==> src/rtl/aes_round_engine.sv <==
`timescale 1ns/1ps
`default_nettype none
// +----------------------------------------------------------------------------+
// | aes_round_engine : iterative AES encryption core, one round per clock.     |
// | Rev 1.0 - initial release                                                  |
// +----------------------------------------------------------------------------+
module aes_round_engine #(
    parameter int NUM_ROUNDS = 14
) (
    input  logic         Clk,
    input  logic         Rst,
    input  logic         Start,
    input  logic         Key_Ready,
    input  logic [127:0] Plain_In,
    input  logic [127:0] Key_In,
    output logic [3:0]   Addr_Key,
    output logic         Busy,
    output logic         Done,
    output logic [127:0] Cipher_Out
);

    localparam logic [3:0] c_LAST = 4'(NUM_ROUNDS);

    // Forward S-box, entry 0x00 in the most significant byte.
    localparam logic [2047:0] c_SBOX = {
        128'h637c777bf26b6fc53001672bfed7ab76, 128'hca82c97dfa5947f0add4a2af9ca472c0,
        128'hb7fd9326363ff7cc34a5e5f171d83115, 128'h04c723c31896059a071280e2eb27b275,
        128'h09832c1a1b6e5aa0523bd6b329e32f84, 128'h53d100ed20fcb15b6acbbe394a4c58cf,
        128'hd0efaafb434d338545f9027f503c9fa8, 128'h51a3408f929d38f5bcb6da2110fff3d2,
        128'hcd0c13ec5f974417c4a77e3d645d1973, 128'h60814fdc222a908846eeb814de5e0bdb,
        128'he0323a0a4906245cc2d3ac629195e479, 128'he7c8376d8dd54ea96c56f4ea657aae08,
        128'hba78252e1ca6b4c6e8dd741f4bbd8b8a, 128'h703eb5664803f60e613557b986c11d9e,
        128'he1f8981169d98e949b1e87e9ce5528df, 128'h8ca1890dbfe6426841992d0fb054bb16
    };

    typedef enum logic [1:0] {
        IDLE   = 2'd0,
        ROUND  = 2'd1,
        FINISH = 2'd2
    } state_t;

    state_t         r_fsm;
    logic [3:0]     r_cnt;
    logic [127:0]   r_state;
    logic           r_busy;
    logic           r_done;
    logic [127:0]   w_sr;
    logic [127:0]   w_mc;

    function automatic logic [7:0] f_sbox(input logic [7:0] x);
        logic [10:0] idx;
        idx = {~x, 3'b000};
        return c_SBOX[idx +: 8];
    endfunction

    function automatic logic [7:0] f_xt(input logic [7:0] x);
        return {x[6:0], 1'b0} ^ (x[7] ? 8'h1b : 8'h00);
    endfunction

    // Byte (row r, column c) lives at bit offset 32c + 24 - 8r.
    for (genvar c = 0; c < 4; c++) begin : g_col
        for (genvar r = 0; r < 4; r++) begin : g_row
            assign w_sr[32*c+24-8*r +: 8] = f_sbox(r_state[32*((c+r)%4)+24-8*r +: 8]);
            assign w_mc[32*c+24-8*r +: 8] =
                f_xt(w_sr[32*c+24-8*r +: 8]) ^
                f_xt(w_sr[32*c+24-8*((r+1)%4) +: 8]) ^ w_sr[32*c+24-8*((r+1)%4) +: 8] ^
                w_sr[32*c+24-8*((r+2)%4) +: 8] ^ w_sr[32*c+24-8*((r+3)%4) +: 8];
        end
    end

    always_ff @(posedge Clk or negedge Rst) begin
        if (!Rst) begin
            r_fsm      <= IDLE;
            r_cnt      <= 4'd0;
            r_state    <= '0;
            r_busy     <= 1'b0;
            r_done     <= 1'b0;
            Cipher_Out <= '0;
        end else begin
            case (r_fsm)
                IDLE: begin
                    if (Start && Key_Ready) begin
                        r_state <= Plain_In ^ Key_In;
                        r_cnt   <= 4'd1;
                        r_busy  <= 1'b1;
                        r_fsm   <= ROUND;
                    end
                end
                ROUND: begin
                    if (r_cnt == c_LAST) begin
                        r_state    <= w_sr ^ Key_In;
                        Cipher_Out <= w_sr ^ Key_In;
                        r_done     <= 1'b1;
                        r_fsm      <= FINISH;
                    end else begin
                        r_state <= w_mc ^ Key_In;
                        r_cnt   <= r_cnt + 4'd1;
                    end
                end
                FINISH: begin
                    r_done <= 1'b0;
                    r_busy <= 1'b0;
                    r_cnt  <= 4'd0;
                    r_fsm  <= IDLE;
                end
                default: begin
                    r_done <= 1'b0;
                    r_busy <= 1'b0;
                    r_cnt  <= 4'd0;
                    r_fsm  <= IDLE;
                end
            endcase
        end
    end

    // The counter is zero whenever the engine is idle, so it doubles as the key address.
    assign Addr_Key = r_cnt;
    assign Busy     = r_busy;
    assign Done     = r_done;

endmodule
`default_nettype wire

==> config.mk <==
export PLATFORM = asap7
export DESIGN_NAME = aes_round_engine
export DESIGN_NICKNAME = d
export VERILOG_FILES = /design/src/rtl/aes_round_engine.sv
export SDC_FILE = /design/constraint.sdc
export NUM_CORES = 2
export LEC_CHECK = 0
export ABC_AREA = 1
export BUFFER_PORTS_ARGS = -buffer_cell BUFx2_ASAP7_75t_R
export CAP_MARGIN = 20
export CORE_UTILIZATION = 30
export CORNER = TC
export DETAILED_ROUTE_END_ITERATION = 6
export SLEW_MARGIN = 10
export SYNTH_ARGS = -nofsm -noshare
export SYNTH_HDL_FRONTEND = slang
export SYNTH_SLANG_ARGS = --single-unit
==> constraint.sdc <==
# times in ps, capacitances in fF
create_clock -name Clk -period 551 [get_ports Clk]
set_input_delay 55.1 -clock Clk [delete_from_list [all_inputs] [get_ports Clk]]
set_output_delay 55.1 -clock Clk [all_outputs]
set_load 2 [all_outputs]
# Yosys cells after proc, flatten, opt, wreduce, memory -nomap -nowiden
# Index checks and enable logic that the tools add are counted.
[totals]
regBits = 264
output_inout_bits = 134
in_bits = 260
[classes]
n_eq_ne = 5
muxes = 29
reduce_logical = 9
shifts = 16
n_bitwise = 101
n_addsub = 1
[op_table]
columns = ["cell", "count"]
rows = [
  ["2048-bit by 12-bit variable part select with 8-bit output (first input constant)", 16],
  ["8-bit bitwise XOR", 64],
  ["128-bit bitwise XOR", 3],
  ["128-bit 2-to-1 mux", 2],
  ["128-bit case mux with 2 select lines", 1],
  ["8-bit inverter", 16],
  ["8-bit by 5-bit bitwise XOR with 8-bit output", 16],
  ["5-bit 2-to-1 mux", 16],
  ["2-bit AND reduction", 6],
  ["4-bit 2-to-1 mux", 2],
  ["4-bit case mux with 2 select lines", 1],
  ["2-bit inequality test (second input constant)", 3],
  ["4-bit by 1-bit adder with 4-bit output (second input constant)", 1],
  ["4-bit equality test (second input constant)", 1],
  ["2-bit 2-to-1 mux", 2],
  ["1-bit case mux with 2 select lines", 2],
  ["2-bit case mux with 2 select lines", 1],
  ["2-bit by 1-bit equality test with 1-bit output (second input constant)", 1],
  ["2-bit logical NOT", 1],
  ["1-bit 2-to-1 mux", 2],
  ["1-bit inverter", 2],
  ["2-bit nonzero test", 1],
  ["1-bit logical AND", 1],
]

# Depth between registers and ports, before layout
[logic_depth]
ltp_word = 11
depth_mapped = 21
depth_no_buf = 19

# Worst setup path after synthesis
# OpenSTA, ideal clock, no wires.
[synth_timing]
kind = "reg-to-reg"
from = "reg r_state[48]"
to = "reg r_state[28]"
t_arrival_ps = 439.2
path_slack_ps = 87.6
setup_time_ps = 24.2
required_time_ps = 526.8
stages_incl_launch_ff = 20
path_cell_list = "DFFASRHQNx1 -> BUFx12f -> BUFx6f -> OAI21x1 -> NOR2x1 -> INVx1 -> AOI21x1 -> NAND2x1 -> AOI21x1 -> OAI21x1 -> OAI21x1 -> INVx2 -> NOR2x1 -> INVx1 -> AOI21x1 -> OAI21x1 -> NAND2x1 -> AOI21x1 -> NAND2x1 -> AOI21x1"
[synth_via]
elab_chain_len = 11
[synth_rtl]
columns = ["element", "line", "source"]
rows = [
  ["start: declaration", "44", "logic [127:0] r_state;"],
  ["start signal: assignment", "83", "r_state <= Plain_In ^ Key_In;"],
  ["start signal: assignment", "91", "r_state <= w_sr ^ Key_In;"],
  ["start signal: assignment", "96", "r_state <= w_mc ^ Key_In;"],
  ["8-bit inverter *", "52", "idx = {~x, 3'b000};"],
  ["2048-bit by 12-bit variable part select with 8-bit output *", "53", "return c_SBOX[idx +: 8];"],
  ["5-bit 2-to-1 mux", "57", "return {x[6:0], 1'b0} ^ (x[7] ? 8'h1b : 8'h00);"],
  ["8-bit by 5-bit bitwise XOR with 8-bit output", "57", ""],
  ["8-bit bitwise XOR", "65", "f_xt(w_sr[32*c+24-8*r +: 8]) ^"],
  ["8-bit bitwise XOR * (2 in a row)", "66", "f_xt(w_sr[32*c+24-8*((r+1)%4) +: 8]) ^ w_sr[32*c+24-8*((r+1)%4) +: 8] ^"],
  ["8-bit bitwise XOR *", "67", "w_sr[32*c+24-8*((r+2)%4) +: 8] ^ w_sr[32*c+24-8*((r+3)%4) +: 8];"],
  ["128-bit bitwise XOR *", "96", ""],
  ["128-bit 2-to-1 mux *", "90", "if (r_cnt == c_LAST) begin"],
  ["128-bit case mux with 2 select lines *", "80", "case (r_fsm)"],
]
# Mark *: on every way between the ends. The rest lies on a longest branch, timed or not.
# A chain may end at the register's enable or synchronous reset.

# Worst setup path after layout
[layout_timing]
from = "reg r_state[122]"
to = "reg r_state[105]"
[layout_via]
elab_chain_len = 7
[layout_rtl]
columns = ["element", "line"]
rows = [
  ["8-bit inverter", "52"],
  ["2048-bit by 12-bit variable part select with 8-bit output", "53"],
  ["8-bit bitwise XOR", "66"],
  ["8-bit bitwise XOR", "67"],
  ["128-bit bitwise XOR", "96"],
  ["128-bit 2-to-1 mux", "90"],
  ["128-bit case mux with 2 select lines", "80"],
]
# Every way passes these cells.

==> results.md <==
- The run finished, with violations left.
- The checks that failed: negative setup slack.
- The total of fill cells in the finished design is 19,877.
- The min-delay analysis places its worst path in the category in -> async.
- The library cell used most frequently in the layout, excluding fill and tap cells, is NAND2x1_ASAP7_75t_R.
- The detailed-placement wirelength estimate is 37,500 microns.
- Setup violations remaining at the end of the flow were counted as 1.
- The Yosys warning count is 1.
- Across the whole layout, storage elements account for 100 sq um.
- The aggregate global routing overflow is 0.
- The M4 wire length is 8660 microns.
- The post-route netlist has 24.5% of its cells at a drive strength greater than 1.
- Buffers placed on the I/O ports in this run total 393.
- The CTS tree is done.
- For this run, the detailed router's first-pass iteration total came to 5.
- In this run the core area contains 238 standard-cell rows.
- At the end of the flow, the number of nets in the layout was 12,843.
- The aggregate routed wire length is 47,200 microns.
- Dividing the detail-routed via count by the number of cells gives 8.72.
- At the later pin of the worst-skew pair, clock insertion delay measures 96 ps.
- The vertical die dimension is 66.6 microns.
- The total vias in the final route is 116,023.
- The post-synthesis register bit count is 264.
- The relative slew slack is 0.403%.
- At the pin with the least slew margin, the transition time is 319 ps.
- The post-route fraction of the period consumed by the critical path is 101%.
- The average wire length per cell after detail routing is 3.54 microns.
- The first routing iteration left 2,399 violations.
- The mapped netlist covers 0.00125 sq mm.
- Setup repair after global routing could not meet its margin everywhere.
- 394 I/O pins were placed.
- The setup skew after layout is 12.9 ps.
- The synthesized area per cell is 0.104 sq um.
- Max-cap violations in this run came to 0.
- The minimum period implied by the final worst setup slack is 554 ps.
- The synthesis-to-finish area growth is 6.14%.
- Setup slack on the critical path of the routed design comes to -2.97 ps.
- STA classifies the critical path endpoint as a flip-flop.
- The total number of H-tree levels is 1.
- The sequential share of the synthesized area is 8.00%.
- The hold violation total from the final report is 0.
- In the routed design, unresolved DRC markers number 0.
- Summing all multi-input logic gate instances after layout gives 0.00103 sq mm.
- The area of all placed cells without fillers is 0.00133 sq mm.
- The sort of element at the start of the critical path is a flip-flop.
- In this run the deepest clock path goes through 3 buffers.
- The cell at the root of the clock tree is BUFx16f_ASAP7_75t_R.
- The floorplan core area is 0.00414 sq mm.
- The endpoint arrival time on the critical path is 616 ps.
- The worst setup path is of the reg -> reg kind.
- The post-route antenna net violation count is 0.
- The die footprint is 0.00443 sq mm.
- The detailed router put a total of 15,400 microns of wire on M2.
- The routability congestion estimate is 0.680.
- Summing all placed instances gives a cell area of 0.00130 sq mm.
- 0 antenna diodes ended up in the layout.
- Global routing consumed, over all layers together, 12.2% of the routing resources.
- Timing analysis after detailed placement gives a worst setup slack of -5.97 ps.
- The achievable frequency is 1810 MHz.
- In the layout the commonest cells are NAND2x1_ASAP7_75t_R, AOI21x1_ASAP7_75t_R, NOR2x1_ASAP7_75t_R, AO21x1_ASAP7_75t_R, OAI21x1_ASAP7_75t_R.
- The clock buffer count from CTS is 21.
- Counting every instance in the synthesized netlist gives 11,996.
- The clock slew seen by the registers of the worst setup and hold paths is 16 ps.
- The pin count of the biggest net entering global routing is 82.
- The horizontal die dimension is 66.6 microns.
- Summed over all nets, wire length on M3 after detailed routing comes to 21,600 microns.
- The initial utilization of the core area, before any placement, comes to 30.2%.
- The maximum fanout count along the critical path is 22.
- The count of clock tree sinks is 264.
- The via count of the first global-routing pass is 97,094.
- The first global-routing pass estimated 65,500 microns of wire.
- For the worst setup path, the data required time is 613 ps.
- The number of slew-limit violations in the final report is 0.
- The total negative slack for setup checks is -2.97 ps.
- The netlist uses 47 different library cells.
-- sequential cells by signal, summed over array words and instances, names as in the netlist --
register,cells
Addr_Key,4
Busy,1
Cipher_Out,128
Done,1
r_fsm,2
r_state,128
-- area by class of cell --
class                   count  share of cell area (%)
clock buffers              23                   0.697
clock inverters            14                   0.168
inverters                1151                    4.02
multi-input cells        9811                    77.8
flip-flops and latches    264                    7.54
well taps                 716                    1.57
tie cells                 264                   0.870
repair buffers           1070                    7.37
-- Yosys cell counts, drive strengths merged --
library cell     n  area, sq um
NAND2         1875          170
NOR2          1488          134
AOI21         1440          168
AO21          1225          107
OAI21         1199          140
INV           1151         52.5
BUF            769         67.4
OA21           553         56.4
XOR2           471         75.8
AND2           400         35.6
AND3           301         26.3
DFFASRHQN      264          100
OR3            184         16.1
AOI211         131         22.9
NAND3          112         18.0
XNOR2          104         16.8
OR2             80         7.00
OA211           56         6.53
AOI22           45         6.56
NOR3            40         6.42
AOI221          33         6.74
OAI22           27         3.94
AO221           20         2.92
AO22             8         1.05
AND4             7        0.714
OR4              5        0.510
AO32             3        0.350
OA22             3        0.437
AO211            1        0.233
TIEHI            1       0.0437
-- critical path, stage by stage (launching register included) --
cell	delay [ps]
DFFASRHQNx1_ASAP7_75t_R	60
BUFx10_ASAP7_75t_R	31
CKINVDCx8_ASAP7_75t_R	32
NOR2x1_ASAP7_75t_R	25
NAND2x1_ASAP7_75t_R	32
AND3x2_ASAP7_75t_R	48
NOR2x1_ASAP7_75t_R	21
NOR2x1_ASAP7_75t_R	19
AOI21x1_ASAP7_75t_R	19
INVx1_ASAP7_75t_R	14
AOI21x1_ASAP7_75t_R	11
NOR2x1_ASAP7_75t_R	29
NAND2x1_ASAP7_75t_R	26
NAND2x1_ASAP7_75t_R	28
XNOR2x1_ASAP7_75t_R	30
INVx1_ASAP7_75t_R	13
NAND2x1_ASAP7_75t_R	13
NAND2x1_ASAP7_75t_R	12
AOI21x1_ASAP7_75t_R	30
-- layer usage --
layer  up-vias  part of all wire [%]  GRT usage, %
M2       62680                    33          27.2
M5          35                   3.0          2.00
M6           4                 0.083        0.0373
M7           -                 0.068        0.0731
M4        1100                    18          6.52
M1       40742                     -             -
M3       11462                    46          23.6
-- through the flow --
stage | instances | util, % | hold WS (ps)
after floorplan | 12259 | - | 33.9
after global placement | 13171 | 31.5 | 56.5
after detailed placement | 13171 | 31.5 | 56.9
after CTS | 13275 | 31.9 | 0.289
after global routing | 13313 | 32.0 | 10.5
final | 13313 | 32.0 | 13.1
-- worst paths after layout --
| path | start | to | slack, ps | cells past startpoint |
|---|---|---|---|---|
| min in group Clk | Key_In[107] | Cipher_Out[107]$_DFFE_PN0P_ | 15 | 3 |
| min reg2reg | Cipher_Out[16]$_DFFE_PN0P_ | Cipher_Out[16]$_DFFE_PN0P_ | 56 | 1 |
| min | Rst | r_state[82]$_DFFE_PN0P_ | 13 | 4 |
| max | r_state[122]$_DFFE_PN0P_ | r_state[105]$_DFFE_PN0P_ | -3 | 18 |
| max in group asynchronous | Rst | Cipher_Out[121]$_DFFE_PN0P_ | 402 | 5 |
| max reg2reg | r_state[122]$_DFFE_PN0P_ | r_state[105]$_DFFE_PN0P_ | -3 | 18 |
-- what timing repair did --
item / CTS / global route
hold endpoints to repair: 119 / 0
hold buffers: 63 / 0
endpoints found under the setup margin: 5 / 49
setup buffers: 4 / 38
pin swaps: 1 / 13
-- cells by family after synthesis --
kind of cell / share of synthesized area (%)
AO/OA/AOI/OAI: 41.8
AND/OR/NAND/NOR: 33.2
buffers and inverters: 9.59
XOR/XNOR: 7.40
flip-flops: 8.00
other: 0.00350
Power is not shown: default switching activity piles up to over one toggle a cycle in this logic, so the estimate is an artifact.
